The PDK used here is ASAP7 with modified .lib files: the timing, capacitance and power values were changed, while the .lef, .gds and wire RC files are unchanged. All results below are for the modified .lib, and differ from what the original PDK gives.

$ cat src/rtl/riscv_pkg.sv
// Types and constants shared by the RV32I core memory subsystem.
package riscv_pkg;

  typedef enum logic [1:0] {
    IDLE  = 2'd0,
    ISSUE = 2'd1,
    WAIT  = 2'd2,
    ACK   = 2'd3
  } arb_state_t;

  localparam logic OWNER_IF  = 1'b0;
  localparam logic OWNER_D   = 1'b1;
  localparam int   MEM_LAT_W = 4;

endpackage

$ cat src/rtl/mem_arbiter_if.sv
// Fetch, load/store and memory-macro signals of the unified-memory arbiter.
interface mem_arbiter_if #(
  parameter int MEM_AW = 10
);
  logic              if_req;
  logic [31:0]       if_addr;
  logic              if_ack;
  logic [31:0]       if_rdata;
  logic              d_req;
  logic              d_we;
  logic [31:0]       d_addr;
  logic [31:0]       d_wdata;
  logic [3:0]        d_be;
  logic              d_ack;
  logic [31:0]       d_rdata;
  logic              mem_en;
  logic              mem_we;
  logic [MEM_AW-1:0] mem_addr;
  logic [31:0]       mem_wdata;
  logic [3:0]        mem_be;
  logic [31:0]       mem_rdata;

  modport slave (
    input  if_req, if_addr, d_req, d_we, d_addr, d_wdata, d_be, mem_rdata,
    output if_ack, if_rdata, d_ack, d_rdata, mem_en, mem_we, mem_addr, mem_wdata, mem_be
  );

  modport master (
    output if_req, if_addr, d_req, d_we, d_addr, d_wdata, d_be, mem_rdata,
    input  if_ack, if_rdata, d_ack, d_rdata, mem_en, mem_we, mem_addr, mem_wdata, mem_be
  );
endinterface

$ cat src/rtl/mem_arbiter_arb_pick.sv
// Combinational winner select between fetch and load/store requests.
// ARB_ROUND_ROBIN_EN: ties alternate on last_grant; otherwise D wins ties.
module arb_pick
  import riscv_pkg::*;
(
  input  logic if_req,
  input  logic d_req,
`ifdef ARB_ROUND_ROBIN_EN
  input  logic last_grant,
`endif
  output logic grant_valid,
  output logic grant
);

  always_comb begin
    grant_valid = if_req | d_req;
    grant       = OWNER_D;
    if (if_req && !d_req) begin
      grant = OWNER_IF;
    end
`ifdef ARB_ROUND_ROBIN_EN
    else if (if_req && d_req) begin
      grant = (last_grant == OWNER_D) ? OWNER_IF : OWNER_D;
    end
`endif
  end

endmodule

$ cat src/rtl/mem_arbiter.sv
// Single-port unified memory arbiter between instruction fetch and load/store.
// Optional round-robin tie-breaking via macro ARB_ROUND_ROBIN_EN.
//   state | meaning
//   IDLE  | sample requests, latch winner and its access fields
//   ISSUE | mem_en strobe for one cycle
//   WAIT  | count down read latency, capture mem_rdata on terminal count
//   ACK   | one-cycle ack to the owner
module mem_arbiter
  import riscv_pkg::*;
#(
  parameter int MEM_AW  = 10,
  parameter int MEM_LAT = 1
) (
  input logic          clk,
  input logic          rst,
  mem_arbiter_if.slave bus
);

  arb_state_t           state, state_nxt;
  logic                 owner;
  logic                 grant_valid, grant;
  logic [MEM_LAT_W-1:0] cnt;
  logic                 mem_we_q;
  logic [MEM_AW-1:0]    mem_addr_q;
  logic [31:0]          mem_wdata_q, if_rdata_q, d_rdata_q;
  logic [3:0]           mem_be_q;
  logic                 unused_addr_bits;

  // Byte-offset and out-of-range address bits are dropped: accesses wrap in memory.
  assign unused_addr_bits = ^{bus.if_addr[31:MEM_AW+2], bus.if_addr[1:0],
                              bus.d_addr[31:MEM_AW+2], bus.d_addr[1:0]};

`ifdef ARB_ROUND_ROBIN_EN
  logic last_grant;

  arb_pick u_pick (
    .if_req      (bus.if_req),
    .d_req       (bus.d_req),
    .last_grant  (last_grant),
    .grant_valid (grant_valid),
    .grant       (grant)
  );

  always_ff @(posedge clk) begin
    if (rst)                              last_grant <= OWNER_D;
    else if (state == IDLE && grant_valid) last_grant <= grant;
  end
`else
  arb_pick u_pick (
    .if_req      (bus.if_req),
    .d_req       (bus.d_req),
    .grant_valid (grant_valid),
    .grant       (grant)
  );
`endif

  always_ff @(posedge clk) begin
    if (rst) state <= IDLE;
    else     state <= state_nxt;
  end

  always_comb begin
    state_nxt  = state;
    bus.mem_en = 1'b0;
    bus.if_ack = 1'b0;
    bus.d_ack  = 1'b0;
    case (state)
      IDLE:  if (grant_valid) state_nxt = ISSUE;
      ISSUE: begin
        bus.mem_en = 1'b1;
        state_nxt  = mem_we_q ? ACK : WAIT;
      end
      WAIT:  if (cnt == MEM_LAT_W'(1)) state_nxt = ACK;
      ACK: begin
        bus.if_ack = (owner == OWNER_IF);
        bus.d_ack  = (owner == OWNER_D);
        state_nxt  = IDLE;
      end
      default: state_nxt = IDLE;
    endcase
  end

  always_ff @(posedge clk) begin
    if (rst) begin
      owner       <= OWNER_IF;
      cnt         <= '0;
      mem_we_q    <= 1'b0;
      mem_addr_q  <= '0;
      mem_wdata_q <= '0;
      mem_be_q    <= '0;
      if_rdata_q  <= '0;
      d_rdata_q   <= '0;
    end else begin
      case (state)
        IDLE: if (grant_valid) begin
          owner <= grant;
          if (grant == OWNER_D) begin
            mem_we_q    <= bus.d_we;
            mem_addr_q  <= bus.d_addr[MEM_AW+1:2];
            mem_wdata_q <= bus.d_wdata;
            mem_be_q    <= bus.d_we ? bus.d_be : 4'hF;
          end else begin
            mem_we_q    <= 1'b0;
            mem_addr_q  <= bus.if_addr[MEM_AW+1:2];
            mem_wdata_q <= '0;
            mem_be_q    <= 4'hF;
          end
        end
        ISSUE: cnt <= MEM_LAT_W'(MEM_LAT);
        WAIT: begin
          cnt <= cnt - MEM_LAT_W'(1);
          if (cnt == MEM_LAT_W'(1)) begin
            if (owner == OWNER_IF) if_rdata_q <= bus.mem_rdata;
            else                   d_rdata_q  <= bus.mem_rdata;
          end
        end
        default: ;
      endcase
    end
  end

  assign bus.mem_we    = mem_we_q;
  assign bus.mem_addr  = mem_addr_q;
  assign bus.mem_wdata = mem_wdata_q;
  assign bus.mem_be    = mem_be_q;
  assign bus.if_rdata  = if_rdata_q;
  assign bus.d_rdata   = d_rdata_q;

endmodule

$ cat src/flat_wrapper.sv
// flat-port wrapper written by rule: the top's interface ports become plain ports
module mem_arbiter_flat import riscv_pkg::*;
#(
  parameter int MEM_AW  = 10,
  parameter int MEM_LAT = 1
)
  (clk, rst, bus_if_req, bus_if_addr, bus_d_req, bus_d_we, bus_d_addr, bus_d_wdata, bus_d_be, bus_mem_rdata, bus_if_ack, bus_if_rdata, bus_d_ack, bus_d_rdata, bus_mem_en, bus_mem_we, bus_mem_addr, bus_mem_wdata, bus_mem_be);
  mem_arbiter_if #(.MEM_AW(MEM_AW)) bus_i ();
  input logic clk;
  input logic rst;
  input wire logic [$bits(bus_i.if_req)-1:0] bus_if_req;
  input wire logic [$bits(bus_i.if_addr)-1:0] bus_if_addr;
  input wire logic [$bits(bus_i.d_req)-1:0] bus_d_req;
  input wire logic [$bits(bus_i.d_we)-1:0] bus_d_we;
  input wire logic [$bits(bus_i.d_addr)-1:0] bus_d_addr;
  input wire logic [$bits(bus_i.d_wdata)-1:0] bus_d_wdata;
  input wire logic [$bits(bus_i.d_be)-1:0] bus_d_be;
  input wire logic [$bits(bus_i.mem_rdata)-1:0] bus_mem_rdata;
  output wire logic [$bits(bus_i.if_ack)-1:0] bus_if_ack;
  output wire logic [$bits(bus_i.if_rdata)-1:0] bus_if_rdata;
  output wire logic [$bits(bus_i.d_ack)-1:0] bus_d_ack;
  output wire logic [$bits(bus_i.d_rdata)-1:0] bus_d_rdata;
  output wire logic [$bits(bus_i.mem_en)-1:0] bus_mem_en;
  output wire logic [$bits(bus_i.mem_we)-1:0] bus_mem_we;
  output wire logic [$bits(bus_i.mem_addr)-1:0] bus_mem_addr;
  output wire logic [$bits(bus_i.mem_wdata)-1:0] bus_mem_wdata;
  output wire logic [$bits(bus_i.mem_be)-1:0] bus_mem_be;
  assign bus_i.if_req = bus_if_req;
  assign bus_i.if_addr = bus_if_addr;
  assign bus_i.d_req = bus_d_req;
  assign bus_i.d_we = bus_d_we;
  assign bus_i.d_addr = bus_d_addr;
  assign bus_i.d_wdata = bus_d_wdata;
  assign bus_i.d_be = bus_d_be;
  assign bus_i.mem_rdata = bus_mem_rdata;
  assign bus_if_ack = bus_i.if_ack;
  assign bus_if_rdata = bus_i.if_rdata;
  assign bus_d_ack = bus_i.d_ack;
  assign bus_d_rdata = bus_i.d_rdata;
  assign bus_mem_en = bus_i.mem_en;
  assign bus_mem_we = bus_i.mem_we;
  assign bus_mem_addr = bus_i.mem_addr;
  assign bus_mem_wdata = bus_i.mem_wdata;
  assign bus_mem_be = bus_i.mem_be;
  mem_arbiter #(.MEM_AW(MEM_AW), .MEM_LAT(MEM_LAT)) u_core (.clk(clk), .rst(rst), .bus(bus_i));
endmodule
$ cat config.mk
export PLATFORM = asap7
export DESIGN_NAME = mem_arbiter_flat
export DESIGN_NICKNAME = d
export VERILOG_FILES = /design/src/rtl/riscv_pkg.sv /design/src/rtl/mem_arbiter_if.sv /design/src/rtl/mem_arbiter_arb_pick.sv /design/src/rtl/mem_arbiter.sv /design/src/flat_wrapper.sv
export SDC_FILE = /design/constraint.sdc
export NUM_CORES = 1
export LEC_CHECK = 0
export ABC_CLOCK_PERIOD_IN_PS = 375
export BUFFER_PORTS_ARGS = -buffer_cell BUFx4_ASAP7_75t_R
export CORE_UTILIZATION = 49
export CORNER = WC
export DETAILED_ROUTE_END_ITERATION = 10
export PLACE_DENSITY = 0.86
export SYNTH_ARGS = -nofsm -noshare
export SYNTH_HDL_FRONTEND = slang
export SYNTH_SLANG_ARGS = --single-unit
export WC_NLDM_LIB_FILES = /design/modified/asap7sc7p5t_AO_RVT_SS_nldm_211120.lib /design/modified/asap7sc7p5t_INVBUF_RVT_SS_nldm_220122.lib /design/modified/asap7sc7p5t_OA_RVT_SS_nldm_211120.lib /design/modified/asap7sc7p5t_SIMPLE_RVT_SS_nldm_211120.lib /design/modified/asap7sc7p5t_SEQ_RVT_SS_nldm_220123.lib
$ cat constraint.sdc
# times in ps, capacitances in fF
create_clock -name clk -period 375 [get_ports clk]
set_input_delay 37.5 -clock clk [delete_from_list [all_inputs] [get_ports clk]]
set_output_delay 37.5 -clock clk [all_outputs]
set_load 2 [all_outputs]
$ cat asap7_excerpts/config.mk
# From asap7/config.mk (excerpt)
# A value set with ?= is a default, which the design's own settings replace.
export DONT_USE_CELLS          = *x1p*_ASAP7* *xp*_ASAP7*
export DONT_USE_CELLS          += SDF* ICG*
export PLACE_DENSITY ?= 0.60
export MIN_ROUTING_LAYER       ?= M2
export MIN_CLK_ROUTING_LAYER   ?= M4
export MAX_ROUTING_LAYER       ?= M7
$ cat asap7_excerpts/tech.lef
# From asap7/lef/asap7_tech_1x_201209.lef (excerpt)
LAYER M1
  TYPE ROUTING ;
  DIRECTION VERTICAL ;
  PITCH 0.036 ;
  WIDTH 0.018 ;
END M1
LAYER M2
  TYPE ROUTING ;
  DIRECTION HORIZONTAL ;
  WIDTH 0.018 ;
  PITCH 0.045 0.036 ;
END M2
LAYER M3
  TYPE ROUTING ;
  DIRECTION VERTICAL ;
  PITCH 0.036 ;
  WIDTH 0.018 ;
END M3
LAYER M4
  TYPE ROUTING ;
  DIRECTION HORIZONTAL ;
  PITCH 0.048 ;
  WIDTH 0.024 ;
END M4
LAYER M5
  TYPE ROUTING ;
  DIRECTION VERTICAL ;
  PITCH 0.048 ;
  WIDTH 0.024 ;
END M5
LAYER M6
  TYPE ROUTING ;
  DIRECTION HORIZONTAL ;
  PITCH 0.064 ;
  WIDTH 0.032 ;
END M6
LAYER M7
  TYPE ROUTING ;
  DIRECTION VERTICAL ;
  PITCH 0.064 ;
  WIDTH 0.032 ;
  TYPE ROUTING ;
  DIRECTION VERTICAL ;
END M7
# From asap7/lef/asap7sc7p5t_28_R_1x_220121a.lef (excerpt)
SITE asap7sc7p5t
  CLASS CORE ;
  SIZE 0.054 BY 0.270 ;
END asap7sc7p5t
$ cat asap7_excerpts/setRC.tcl
# From asap7/setRC.tcl (excerpt)
# kohm/um and fF/um, for estimates until the routed wires are extracted.
set_layer_rc -layer M2 -resistance 4.62311E-02 -capacitance 1.84542E-01
set_layer_rc -layer M3 -resistance 3.63251E-02 -capacitance 1.53955E-01
set_layer_rc -layer M4 -resistance 2.03083E-02 -capacitance 1.89434E-01
set_layer_rc -layer M5 -resistance 1.93005E-02 -capacitance 1.71593E-01
set_layer_rc -layer M6 -resistance 1.18619E-02 -capacitance 1.76146E-01
set_layer_rc -layer M7 -resistance 1.25311E-02 -capacitance 1.47030E-01
set_wire_rc -signal -resistance 3.23151E-02 -capacitance 1.73323E-01
set_wire_rc -clock -resistance 5.13971E-02 -capacitance 1.44549E-01
$ cat asap7_excerpts/modified/cells.lib
/* modified .lib (not the original values) */
/* An excerpt, not the whole library; the values are the modified ones that the flow read. It holds,
   for a selection of cell families, the type with the most instances after synthesis of the first
   run. Some cells of the worst setup path after synthesis of the first run are included. Delay
   tables are given for some arcs of that path, cut to the rows and columns near its slews and
   loads. Further tables are examples, with their first few index points only. Units and nominal
   conditions, the same in each file, are given once. Everything else is left out. */
/* /design/modified/asap7sc7p5t_AO_RVT_SS_nldm_211120.lib (modified) */
library (asap7sc7p5t_AO_RVT_SS_nldm_211120) {
  delay_model : table_lookup;
  capacitive_load_unit (1,ff);
  leakage_power_unit : "1pW";
  time_unit : "1ps";
  voltage_unit : "1V";
  input_threshold_pct_fall : 50;
  input_threshold_pct_rise : 50;
  nom_voltage : 0.63;
  output_threshold_pct_fall : 50;
  output_threshold_pct_rise : 50;
  slew_lower_threshold_pct_fall : 10;
  slew_lower_threshold_pct_rise : 10;
  slew_upper_threshold_pct_fall : 90;
  slew_upper_threshold_pct_rise : 90;
  lu_table_template (delay_template_7x7_x1) {
    variable_1 : input_net_transition;
    variable_2 : total_output_net_capacitance;
  }
  cell (AO21x1_ASAP7_75t_R) {
    area : 0.08748;
    leakage_power () {
      value : 973.298;
    }
    pin (Y) {
      direction : output;
      function : "(A1 * A2) + (B)";
      timing () {
        related_pin : "A1";
        timing_sense : positive_unate;
        timing_type : combinational;
        cell_rise (delay_template_7x7_x1) {
          index_1 ("5, 10, 20");
          index_2 ("0.72, 1.44");
          values ( \
            "16.6807, 20.2302", \
            "17.5343, 21.0859", \
            "19.1852, 22.7137" \
          );
        }
      }
    }
    pin (A1) {
      direction : input;
      capacitance : 0.637987;
    }
    pin (A2) {
      direction : input;
      capacitance : 0.655032;
    }
    pin (B) {
      direction : input;
      capacitance : 0.656135;
    }
  }
}
/* /design/modified/asap7sc7p5t_INVBUF_RVT_SS_nldm_220122.lib (modified) */
library (asap7sc7p5t_INVBUF_RVT_SS_nldm_211120) {
  lu_table_template (delay_template_7x7_x1) {
    variable_1 : input_net_transition;
    variable_2 : total_output_net_capacitance;
  }
  power_lut_template (power_template_7x7_x1) {
    variable_1 : input_transition_time;
    variable_2 : total_output_net_capacitance;
  }
  cell (BUFx2_ASAP7_75t_R) {
    area : 0.0729;
    leakage_power () {
      value : 886.373;
    }
    pin (Y) {
      direction : output;
      function : "A";
    }
    pin (A) {
      direction : input;
      capacitance : 0.7091;
    }
  }
  cell (BUFx3_ASAP7_75t_R) {
    area : 0.08748;
    pin (Y) {
      direction : output;
      function : "A";
      timing () {
        related_pin : "A";
        timing_sense : positive_unate;
        timing_type : combinational;
        cell_rise (delay_template_7x7_x1) {
          index_1 ("40, 80, 160");
          index_2 ("5.76, 11.52, 23.04");
          values ( \
            "29.2316, 37.5737, 53.9712", \
            "35.8538, 44.2597, 60.5988", \
            "45.157, 53.5269, 69.9541" \
          );
        }
      }
    }
    pin (A) {
      direction : input;
      capacitance : 0.82279;
    }
  }
  cell (INVx1_ASAP7_75t_R) {
    area : 0.04374;
    leakage_power () {
      value : 318.221;
    }
    pin (Y) {
      direction : output;
      function : "!A";
      timing () {
        related_pin : "A";
        timing_sense : negative_unate;
        timing_type : combinational;
        cell_rise (delay_template_7x7_x1) {
          index_1 ("5, 10");
          index_2 ("0.72, 1.44");
          values ( \
            "11.4264, 16.8168", \
            "13.4613, 18.8889" \
          );
        }
      }
      internal_power () {
        related_pin : "A";
        rise_power (power_template_7x7_x1) {
          index_1 ("5, 10, 20");
          index_2 ("0.72, 1.44, 2.88");
          values ( \
            "0.111219, 0.112936, 0.114156", \
            "0.10804, 0.110487, 0.111926", \
            "0.104397, 0.106089, 0.107892" \
          );
        }
      }
    }
    pin (A) {
      direction : input;
      capacitance : 0.613492;
    }
  }
}
/* /design/modified/asap7sc7p5t_OA_RVT_SS_nldm_211120.lib (modified) */
library (asap7sc7p5t_OA_RVT_SS_nldm_211120) {
  lu_table_template (delay_template_7x7_x1) {
    variable_1 : input_net_transition;
    variable_2 : total_output_net_capacitance;
  }
  power_lut_template (power_template_7x7_x1) {
    variable_1 : input_transition_time;
    variable_2 : total_output_net_capacitance;
  }
  cell (OA211x2_ASAP7_75t_R) {
    area : 0.11664;
    leakage_power () {
      value : 1436.62;
    }
    pin (Y) {
      direction : output;
      function : "(A1 * B * C) + (A2 * B * C)";
      timing () {
        related_pin : "A2";
        timing_sense : positive_unate;
        timing_type : combinational;
        cell_rise (delay_template_7x7_x1) {
          index_1 ("10, 20, 40");
          index_2 ("1.44, 2.88, 5.76");
          values ( \
            "28.5926, 33.3867, 41.4496", \
            "30.7403, 35.5316, 43.59", \
            "35.3891, 40.1676, 48.2203" \
          );
        }
      }
      internal_power () {
        related_pin : "C";
        when : "(!A1 * A2 * B)";
        rise_power (power_template_7x7_x1) {
          index_1 ("5, 10");
          index_2 ("1.44, 2.88");
          values ( \
            "0.173045, 0.17758", \
            "0.172231, 0.176779" \
          );
        }
      }
    }
    pin (A1) {
      direction : input;
      capacitance : 0.610899;
    }
    pin (A2) {
      direction : input;
      capacitance : 0.649894;
    }
    pin (B) {
      direction : input;
      capacitance : 0.492672;
    }
    pin (C) {
      direction : input;
      capacitance : 0.506461;
    }
  }
}
/* /design/modified/asap7sc7p5t_SIMPLE_RVT_SS_nldm_211120.lib (modified) */
library (asap7sc7p5t_SIMPLE_RVT_SS_nldm_211120) {
  lu_table_template (delay_template_7x7_x1) {
    variable_1 : input_net_transition;
    variable_2 : total_output_net_capacitance;
  }
  cell (AND2x2_ASAP7_75t_R) {
    area : 0.08748;
    leakage_power () {
      value : 1038.89;
    }
    pin (Y) {
      direction : output;
      function : "(A * B)";
      timing () {
        related_pin : "A";
        timing_sense : positive_unate;
        timing_type : combinational;
        cell_rise (delay_template_7x7_x1) {
          index_1 ("5, 10, 20");
          index_2 ("1.44, 2.88, 5.76");
          values ( \
            "26.915, 32.3118, 41.8171", \
            "28.2713, 33.6654, 43.1774", \
            "30.763, 36.1403, 45.6493" \
          );
        }
      }
    }
    pin (A) {
      direction : input;
      capacitance : 0.519095;
    }
    pin (B) {
      direction : input;
      capacitance : 0.56885;
    }
  }
  cell (NAND2x1_ASAP7_75t_R) {
    area : 0.08748;
    leakage_power () {
      value : 795.522;
    }
    pin (Y) {
      direction : output;
      function : "(!A) + (!B)";
      timing () {
        related_pin : "B";
        timing_sense : negative_unate;
        timing_type : combinational;
        cell_fall (delay_template_7x7_x1) {
          index_1 ("40, 80");
          index_2 ("0.72, 1.44");
          values ( \
            "18.5033, 23.7934", \
            "23.6856, 30.9423" \
          );
        }
      }
    }
    pin (A) {
      direction : input;
      capacitance : 1.24861;
    }
    pin (B) {
      direction : input;
      capacitance : 1.248;
    }
  }
  cell (NOR2x1_ASAP7_75t_R) {
    area : 0.08748;
    leakage_power () {
      value : 946.771;
    }
    pin (Y) {
      direction : output;
      function : "(!A * !B)";
      timing () {
        related_pin : "B";
        timing_sense : negative_unate;
        timing_type : combinational;
        cell_rise (delay_template_7x7_x1) {
          index_1 ("40, 80");
          index_2 ("2.88, 5.76");
          values ( \
            "29.5682, 44.2528", \
            "37.9696, 54.659" \
          );
        }
      }
    }
    pin (A) {
      direction : input;
      capacitance : 0.902597;
    }
    pin (B) {
      direction : input;
      capacitance : 0.917428;
    }
  }
  cell (OR3x1_ASAP7_75t_R) {
    area : 0.08748;
    leakage_power () {
      value : 805.166;
    }
    pin (Y) {
      direction : output;
      function : "(A) + (B) + (C)";
    }
    pin (A) {
      direction : input;
      capacitance : 0.642539;
    }
    pin (B) {
      direction : input;
      capacitance : 0.597757;
    }
    pin (C) {
      direction : input;
      capacitance : 0.598366;
    }
  }
  cell (OR5x2_ASAP7_75t_R) {
    area : 0.13122;
    pin (Y) {
      direction : output;
      function : "(A) + (B) + (C) + (D) + (E)";
      timing () {
        related_pin : "E";
        timing_sense : positive_unate;
        timing_type : combinational;
        cell_fall (delay_template_7x7_x1) {
          index_1 ("10, 20, 40, 80");
          index_2 ("5.76, 11.52");
          values ( \
            "92.299, 109.188", \
            "93.9777, 110.839", \
            "96.6008, 113.483", \
            "100.916, 117.744" \
          );
        }
      }
    }
    pin (A) {
      direction : input;
      capacitance : 0.564382;
    }
    pin (B) {
      direction : input;
      capacitance : 0.505525;
    }
    pin (C) {
      direction : input;
      capacitance : 0.503593;
    }
    pin (D) {
      direction : input;
      capacitance : 0.506335;
    }
    pin (E) {
      direction : input;
      capacitance : 0.55051;
    }
  }
  cell (XNOR2x2_ASAP7_75t_R) {
    area : 0.16038;
    leakage_power () {
      value : 2131.97;
    }
    pin (Y) {
      direction : output;
      function : "(A * B) + (!A * !B)";
      timing () {
        related_pin : "A";
        timing_sense : positive_unate;
        timing_type : combinational;
        when : "B";
        cell_rise (delay_template_7x7_x1) {
          index_1 ("5, 10, 20");
          index_2 ("1.44, 2.88, 5.76");
          values ( \
            "32.2259, 38.1732, 48.4491", \
            "33.5633, 39.5127, 49.7896", \
            "36.1992, 42.1377, 52.4178" \
          );
        }
      }
    }
    pin (A) {
      direction : input;
      capacitance : 1.17285;
    }
    pin (B) {
      direction : input;
      capacitance : 1.11643;
    }
  }
}
/* /design/modified/asap7sc7p5t_SEQ_RVT_SS_nldm_220123.lib (modified) */
library (asap7sc7p5t_SEQ_RVT_SS_nldm_220123) {
  lu_table_template (delay_template_7x7) {
    variable_1 : input_net_transition;
    variable_2 : total_output_net_capacitance;
  }
  power_lut_template (passive_power_template_7x1) {
    variable_1 : input_transition_time;
  }
  cell (DFFHQNx1_ASAP7_75t_R) {
    area : 0.2916;
    leakage_power () {
      value : 1416.71;
    }
    pin (QN) {
      direction : output;
      function : "IQN";
      timing () {
        related_pin : "CLK";
        timing_sense : non_unate;
        timing_type : rising_edge;
        cell_rise (delay_template_7x7) {
          index_1 ("5, 10");
          index_2 ("1.44, 2.88, 5.76");
          values ( \
            "63.5238, 73.9088, 91.4311", \
            "65.0193, 75.4092, 92.9285" \
          );
        }
      }
    }
    pin (CLK) {
      direction : input;
      capacitance : 0.531499;
      internal_power () {
        when : "(!D * !QN)";
        fall_power (passive_power_template_7x1) {
          index_1 ("5, 10, 20");
          values ( \
            "0.460328, 0.458183, 0.454004" \
          );
        }
      }
    }
    pin (D) {
      direction : input;
      capacitance : 0.624424;
    }
    ff (IQN,IQNN) {
      clocked_on : "CLK";
      next_state : "!D";
    }
  }
}
(results with the modified .lib)
# Word-level counts from Yosys, hierarchy flattened

Cells that the tools add are included.

Eq/ne operators: 6
Reduce and logical (&&, ||, !) cells: 8
$mul: 0
Shift-type cells: 0
$lt $le $gt $ge: 0
Multiplexer cells: 14
Bitwise gates (word level): 2
Div/mod/pow operators: 0
Add/sub/neg operators: 1

Operator list:

| kind                                                                    | number |
|---|---|
| 32-bit 2-to-1 mux                                                       | 1 |
| 10-bit 2-to-1 mux                                                       | 1 |
| 4-bit 2-to-1 mux                                                        | 2 |
| 2-bit case mux with 4 select lines                                      | 1 |
| 4-bit case mux with 2 select lines                                      | 1 |
| 1-bit 2-to-1 mux                                                        | 6 |
| 3-bit AND reduction                                                     | 2 |
| 2-bit == test, second input constant                                    | 2 |
| 4-bit by 1-bit == test with 1-bit output, second input constant         | 1 |
| 2-bit 2-to-1 mux                                                        | 2 |
| 2-bit by 1-bit inequality test with 1-bit output, second input constant | 2 |
| 2-bit AND reduction                                                     | 2 |
| 4-bit by 1-bit subtractor with 4-bit output, second input constant      | 1 |
| 2-bit by 1-bit == test with 1-bit output, second input constant         | 1 |
| 2-bit logical NOT                                                       | 1 |
| 2-bit nonzero test                                                      | 1 |
| 1-bit logical AND                                                       | 1 |
| 1-bit logical NOT                                                       | 1 |
| 1-bit inverter                                                          | 1 |
| 1-bit OR                                                                | 1 |

Bits in latches: 0
Logic and storage cells: 40
Register bits after elaboration: 118
Output and inout bits: 114
ROM bits: 0
RAM bits: 0
Memories: 0

# Depth between registers and ports, before layout

Gate-level depths: netlist of the first run.

Depth in word-level cells: 3
Depth in mapped cells: 6
Gate-level depth less buffers: 4

# Hierarchy

Synthesis of the first run repeated with hierarchy kept, for this count alone.

Cells, all modules: 600
Area, all modules: 75.218 µm²

Modules (own cells, without submodules):

| module      | area each (µm²) | times used | cells an instance |
|---|---|---|---|
| mem_arbiter | 74.927          | 1          | 597 |
| arb_pick    | 0.292           | 1          | 3 |

# Worst setup path after synthesis of the first run

Ideal clock, no wire load.

Path kind: register to register
Start point: register u_core.cnt[2]
End point: register u_core.d_rdata_q[0], in the netlist u_core.bus.d_rdata[0]
Data arrival time: 301.0 ps
Path slack: 50.6 ps
Cell stages (with the launch flop): 6
Required time: 351.6 ps
Cells stage by stage: DFFHQNx1 NAND2x1 OR5x2 NOR2x1 BUFx3 OA211x2

Word-level cells in the longest chain between the ends: 2

Ends and longest elaborated chain:

| item                                     | line               | RTL |
|---|---|---|
| from (decl)                              | mem_arbiter.sv:22  | `logic [MEM_LAT_W-1:0] cnt;` |
| from (signal assigned)                   | mem_arbiter.sv:109 | `ISSUE: cnt <= MEM_LAT_W'(MEM_LAT);` |
| from (signal assigned)                   | mem_arbiter.sv:111 | `cnt <= cnt - MEM_LAT_W'(1);` |
| 4-bit by 1-bit == test with 1-bit output | mem_arbiter.sv:112 | `if (cnt == MEM_LAT_W'(1)) begin` |
| 3-bit AND reduction (no line)            | -                  |  |
| to (signal assigned)                     | mem_arbiter.sv:114 | `else d_rdata_q <= bus.mem_rdata;` |
| to (decl)                                | mem_arbiter.sv:25  | `logic [31:0] mem_wdata_q, if_rdata_q, d_rdata_q;` |

No other way between the ends.
A chain may end at the register's enable or synchronous reset.

# Worst setup path after layout of the first run

Start point: register u_core.state[1]
End point: output bus_if_ack

Word-level cells in the longest chain between the ends: 2

Ends and longest elaborated chain:

| item                   | line               | RTL |
|---|---|---|
| from (decl)            | mem_arbiter.sv:19  | `arb_state_t state, state_nxt;` |
| from (signal assigned) | mem_arbiter.sv:59  | `else state <= state_nxt;` |
| 2-bit == test          | mem_arbiter.sv:67  | `case (state)` |
| 1-bit 2-to-1 mux       | mem_arbiter.sv:67  |  |
| to (decl)              | flat_wrapper.sv:19 | `output wire logic [$bits(bus_i.if_ack)-1:0] bus_if_ack;` |

No other way between the ends.

# Use of the excerpt's cells after synthesis of the first run

Cells by type:

| cell type                     | number | area of all instances (µm²) |
|---|---|---|
| INVx1                         | 121    | 5.293 |
| DFFHQNx1                      | 118    | 34.409 |
| OA211x2                       | 64     | 7.465 |
| AO21x1                        | 43     | 3.762 |
| AND2x2                        | 41     | 3.587 |
| BUFx2                         | 41     | 2.989 |
| OR3x1                         | 36     | 3.149 |
| NAND2x1                       | 4      | 0.350 |
| NOR2x1                        | 4      | 0.350 |
| BUFx3                         | 3      | 0.262 |
| XNOR2x2                       | 1      | 0.160 |
| OR5x2                         | 1      | 0.131 |
| types not in the excerpt (12) | 96     | 10.468 |
| total                         | 573    | 72.375 |

# Worst setup path after synthesis of the first run, arc by arc

Ideal clock, no wire load.

Path kind: register to register
Launch clock arrival: 0.0 ps

Arcs:

| cell type | timing arc | edges        | input transition (ps) | output load (fF) | cell delay (ps) |
|---|---|---|---|---|---|
| DFFHQNx1  | CLK to QN  | rise to rise | 0.0                   | 4.79             | 84.0 |
| NAND2x1   | B to Y     | rise to fall | 70.0                  | 0.55             | 20.8 |
| OR5x2     | E to Y     | fall to fall | 23.9                  | 6.81             | 97.6 |
| NOR2x1    | B to Y     | fall to rise | 52.6                  | 3.77             | 36.9 |
| BUFx3     | A to Y     | rise to rise | 53.4                  | 6.50             | 32.5 |
| OA211x2   | A2 to Y    | rise to rise | 24.8                  | 0.62             | 29.1 |

Data arrival time: 301.0 ps
Required time: 351.6 ps
Path slack: 50.6 ps

(results with the modified .lib)
==> results of run 1 <==
==> cells in the mapped netlist, drive strengths merged <==
| cell type | count |
|---|---|
| INV | 122 |
| DFFHQN | 118 |
| OA211 | 64 |
| BUF | 47 |
| AO21 | 43 |
| AND2 | 41 |
| OR3 | 36 |
| AO32 | 34 |
| OA21 | 34 |
| AND3 | 16 |
| NAND2 | 5 |
| NOR2 | 4 |
| AND4 | 2 |
| OAI21 | 2 |
| AND5 | 1 |
| AO22 | 1 |
| AOI21 | 1 |
| OR5 | 1 |
| XNOR2 | 1 |
==> final timing paths <==
check	start	end	depth (start not counted)
setup reg to reg	u_core.cnt[2]	u_core.bus.d_rdata[18]	5
setup / recovery	u_core.state[1]	bus_if_ack	4
hold / removal	rst	u_core.bus.if_rdata[21]	4
hold reg to reg	u_core.bus.if_rdata[21]	u_core.bus.if_rdata[21]	2
==> worst register-to-register path, stage delays in order (launching register included) <==
cell and delay, ps:
DFFHQNx1 93, NAND2x1 26, OR5x2 79, BUFx3 42
OR3x1 62, OA211x2 40
==> area by class of cell <==
type | count | area [um^2]
sequential | 118 | 34.42
clock inverter | 11 | 1.210
timing repair buffer | 291 | 27.32
fill | 643 | 39.73
multi-input combinational | 286 | 28.93
clock buffer | 21 | 4.126
inverter | 122 | 5.395
tap | 88 | 2.566
==> layout by cell type (no fill, tap or decap), drive strengths merged <==
cell type and instances:
NOR2 4, AND2 41, OR5 1, BUF 312, AOI21 1, AND4 2, OAI21 2, CKINVDC 1
OR3 36, AND5 1, OA211 64, NAND2 5, DFFHQN 118, INV 132, AO22 1, AO32 34
AO21 43, OA21 34, AND3 16, XNOR2 1
==> routing by layer <==
layer | up-vias | GRT usage (%) | part of all wire (%)
M7 | - | 0 | 0
M2 | 3306 | 22.44 | 32
M4 | 116 | 6.707 | 15
M5 | 2 | 4.266 | 5.2
M3 | 529 | 21.66 | 47
M1 | 2461 | - | -
M6 | 0 | 0 | 0
==> logic make-up after synthesis <==
family / Yosys count
and+or+nand+nor: 106
AOI/OAI and AO/OA: 179
xor gates and xnor gates: 1
buffers and inverters: 169
DFF: 118
==> state kept, by name (all words and copies together) (netlist names) <==
signal / cells
u_core.bus.if_rdata: 32
u_core.bus.mem_we: 1
u_core.bus.mem_wdata: 32
u_core.cnt: 4
u_core.state: 2
u_core.owner: 1
u_core.bus.mem_addr: 10
u_core.bus.mem_be: 4
u_core.bus.d_rdata: 32
==> repair_timing <==
action                                 4_1_cts  5_1_grt
endpoints found under the hold margin       40       21
hold buffers                                45       21
setup buffers                                0        0
==> power breakdown <==
group	switching [uW]	internal, uW	total, uW	leakage [uW]
clock	152	177	329	0.0472
sequential	9.30	334	343	0.139
combinational	90.7	102	193	0.624
==> metrics by stage <==
stage | hold WS [ps] | power, uW | area [um^2]
final | 2.802 | 865.5 | 104.0
after global routing | 0.01109 | 884.9 | 104.0
after CTS | 0.1310 | 863.2 | 102.4
after detailed placement | 59.92 | 532.5 | 93.82
after global placement | 59.42 | 529.1 | 93.82
after floorplan | 29.32 | 476.2 | 72.38
==> impl_results.md, run 1 <==
- M2 WL: 603 um
- CP max-delay cell: DFFHQNx1
- Final Wtd Congestion: 0.5701
- Slew @ Worst Pin: 257.0 ps
- Vias in the first global route: 6055
- Clk sinks: 118
- Fin crit share: 95.88%
- Largest family of logic cells by synthesized area: compound AO/OA/AOI/OAI gates
- Slew headroom: 19.69%
- Hold Vio Cnt, Final: 0
- Synthesized area: 72.38 um^2
- IO Count: 251
- Yosys top cell by area: DFFHQNx1
- Root Driver: BUFx4
- CP peak stage delay: 100 ps
- IO Port Bufs: 206
- Peak supply drop: 0.003606 V
- Lkg Pwr: 0.8105 uW
- PwrDens: 8325 mW/mm^2
- R2R Setup Slk: 23 ps
- Compound-gate portion of the synthesized area: 26.45%
- Place WS: 31.76 ps
- Sequential fraction of the synthesis area: 47.54%
- TritonCTS buffer count: 17
- Status: complete, no violations
- TNS Setup: 0 ps
- Die ar.: 200.3 um^2
- Vias per cell: 6.845
- Largest net degree at the start of global routing: 48
- Clock Latency Late Sink: 88 ps
- RSZ-0062 raised after global routing: false
- Die W: 14.15 um
- Top delay family on crit path: flip-flops
- Overall routing resource usage: 11.19%
- Setup violations, final: 0
- Crit path max fanout: 9
- Initial Utilization: 50.37%
- Adder-cell area share of the yosys netlist: 0%
- Synth Instances: 573
- Site Rows: 44
- Placed insts: 839
- WL/cell: 1.981 um
- Remaining DRCs: 0
- Ys Warns: 1
- CP Buf/Inv Count: 3
- Maxcap violations: 0
- Final core utilization: 72.35%
- Initial drt markers: 107
- First-pass GRT wire length: 2.855 mm
- Share of cells above drive strength 1: 55.12%
- Critical path data arrival time: 322 ps
- Critical path endpoint category: output pin
- H-tree depth: 4
- Crit path cell chain: INVx2 > BUFx2 > AND3x1 > BUFx4
- Startpoint Class: flop
- XOR/XNOR Fraction of Synth Area: 0.2216%
- Yosys top cell area share: 47.54%
- Die Y: 14.15 um
- Ant diodes: 0
- Clock slew at reported path FFs: 16 ps
- Via Count: 6414
- Simple-gate share of the synthesized area: 13.30%
- Non-Filler Instances: 937
- Pre-antenna DRT Iters: 4
- Post-synth net total: 710
- Hold WC Path Type: input port to flop
- Cell variety after synth: 24
- TritonCTS clock tree: done
- CP Class: flop to output pin
- Remaining antenna violation count: 0
- WL M4: 284 um
- Mean Syn Cell Area: 0.1263 um^2
- Yosys reg bits: 118
- Synth area leaders: DFFHQNx1 (48%), OA211x2 (10%), INVx1 (7.3%)
- Core area: 143.7 um^2
- Crit path required time: 338 ps
- Final setup margin: 15.44 ps
- Nets: 973
- Max Fclk: 2.781 GHz
- Min Tclk post-route: 359.6 ps
- Final max-slew violation count: 0
- Hpwl dp: 1.285 mm
- CTS Buffer Depth: 2
- Clock Skew: 6.070 ps
- Routed wire length: 1.856 mm
- Area growth from synthesis to layout: 43.65%
- CTS resizes: 0
- GR Overflow Total: 0
- M3 wire length: 870 um
Note: power is estimated with default switching activity, not from simulation.
==> inputs of run 2 (changes only) <==
PLACE_DENSITY = default   (was 0.86)
PLACE_DENSITY_LB_ADDON = 0.2   (was default)
SLEW_MARGIN = 40   (was default)
(results with the modified .lib)
==> run 2 against run 1 <==
Compared with the run above: core utilization is 0.66 points lower; global-route usage decreased by 0.56 points; combinational power barely moved; clock skew shrank 0.99 ps; count of clock-buffer cells in the layout increased by 5; largest cell class unchanged; clock power is essentially flat; non-clock buffer count fell by 13; sequential share of layout area grew 0.30 points; critical endpoint is now bus_d_ack; worst setup slack improved by 8.0 ps; cell area fell by 0.91%; worst hold slack improved by 0.34 ps.
==> impl_results.md, run 2 (synthesized netlist as in run 1, its figures left out) <==
- Status: complete, no violations
- Slew @ Worst Pin: 167.9 ps
- Remaining antenna violation count: 0
- PwrDens: 8384 mW/mm^2
- Place WS: 30.10 ps
- TritonCTS buffer count: 17
- Min Tclk post-route: 351.5 ps
- Most common cell after layout, fill and taps aside: BUFx4
- Final Power: 863.7 uW
- Ant diodes: 0
- Site Rows: 44
- Share of cells above drive strength 1: 54.01%
- Die Y: 14.15 um
- Maxcap violations: 0
- Via Count: 6111
- Startpoint Class: flop
- M2 WL: 593 um
- Die ar.: 200.3 um^2
- Critical path data arrival time: 314 ps
- Hold Buf Count CTS: 43
- WL/cell: 1.897 um
- Die W: 14.15 um
- Crit path max fanout: 27
- Initial Utilization: 50.37%
- Crit path required time: 338 ps
- Remaining DRCs: 0
- Hold Vio Cnt, Final: 0
- Critical path endpoint category: output pin
- Clock slew at reported path FFs: 14 ps
- Routed wire length: 1.751 mm
- Peak supply drop: 0.003296 V
- Max Fclk: 2.845 GHz
- Root Driver: BUFx4
- CTS resizes: 0
- Clock Skew: 5.078 ps
- Final setup margin: 23.49 ps
- Non-Filler Instances: 923
- TritonCTS clock tree: done
- CP Class: flop to output pin
- Slew headroom: 47.54%
- Core area: 143.7 um^2
- Post CTS Setup Buffer Count: 0
- H-tree depth: 4
- Area growth from synthesis to layout: 42.34%
- Clk sinks: 118
- WL M4: 222 um
- Hpwl dp: 1.236 mm
- Final max-slew violation count: 0
- RSZ-0062 raised after global routing: false
- IO Port Bufs: 206
- Placed insts: 842
- Most frequent cells in the layout: BUFx4 (207), INVx1 (125), DFFHQNx1 (117)
- Clock Latency Late Sink: 86 ps
- IO Count: 251
- Initial drt markers: 168
- TNS Setup: 0 ps
- Fin crit share: 93.74%
- Largest net degree at the start of global routing: 48
- Vias per cell: 6.621
- Fillcell total: 681
- M3 wire length: 849 um
- GR Overflow Total: 0
- Nets: 960
- Overall routing resource usage: 10.63%
- First-pass GRT wire length: 2.747 mm
- Vias in the first global route: 6022
- CTS Buffer Depth: 2
- Final Wtd Congestion: 0.5490
- Hold WC Path Type: input port to flop
- Pre-antenna DRT Iters: 4
- Lkg Pwr: 0.8061 uW
- Setup violations, final: 0
run 2: cell types whose count changed in the layout (fill, tap and decap cells not counted):
| cell | change |
|---|---|
| BUFx10 | +1 |
| BUFx4f | +1 |
| BUFx8 | +4 |
| CKINVDCx5p33 | -1 |
| INVx4 | -1 |
| BUFx5 | -1 |
| INVx5 | -7 |
| BUFx3 | +1 |
| BUFx6f | +1 |
| BUFx2 | -15 |
| INVx1 | +3 |
run 2: worst paths after layout:
check / startpoint / to / slack, ps / cells past startpoint
max: u_core.owner / bus_d_ack / 23 / 4
min: bus_d_addr[5] / u_core.bus.mem_addr[3] / 3 / 3
min reg2reg: u_core.bus.mem_we / u_core.bus.mem_we / 83 / 2
max reg2reg: u_core.cnt[2] / u_core.bus.d_rdata[13] / 28 / 5
run 2: worst max-delay path: stages, from the launching register on:
cell and delay (ps):
DFFHQNx2 93, BUFx3 47, OR3x1 45, INVx1 16, BUFx4 25
run 2: cell type report:
class                           instances  area [um^2]  share of cell area, %
Clock inverter                          5       0.2187                 0.2123
Clock buffer                           26        5.030                  4.883
Sequential cell                       118        34.42                  33.41
Timing Repair Buffer                  278        26.46                  25.69
Tap cell                               88        2.566                  2.491
Inverter                              122        5.395                  5.236
Multi-Input combinational cell        286        28.93                  28.08
run 2: per-layer routing:
layer | share of wire [%] | GRT usage (%)
M7 | 0 | 0
M6 | 0 | 0
M5 | 4.9 | 3.825
M4 | 13 | 5.780
M3 | 48 | 21.61
M2 | 34 | 20.83
run 2: report_power, final:
group | total, uW | internal (uW) | switching [uW]
logic | 194 | 103 | 91.1
registers | 342 | 334 | 7.50
clock network | 327 | 197 | 131
total | 864 | 634 | 229
run 2: per-stage QoR:
stage               hold slack [ps]  instance area (um^2)  util (%)
global route                0.02305                 103.0     71.69
detailed placement            59.07                 94.13     65.50
finish                        3.138                 103.0     71.69
CTS                          0.4937                 102.5     71.34
global placement              58.46                 93.84     65.30
floorplan                     29.32                 72.38         -
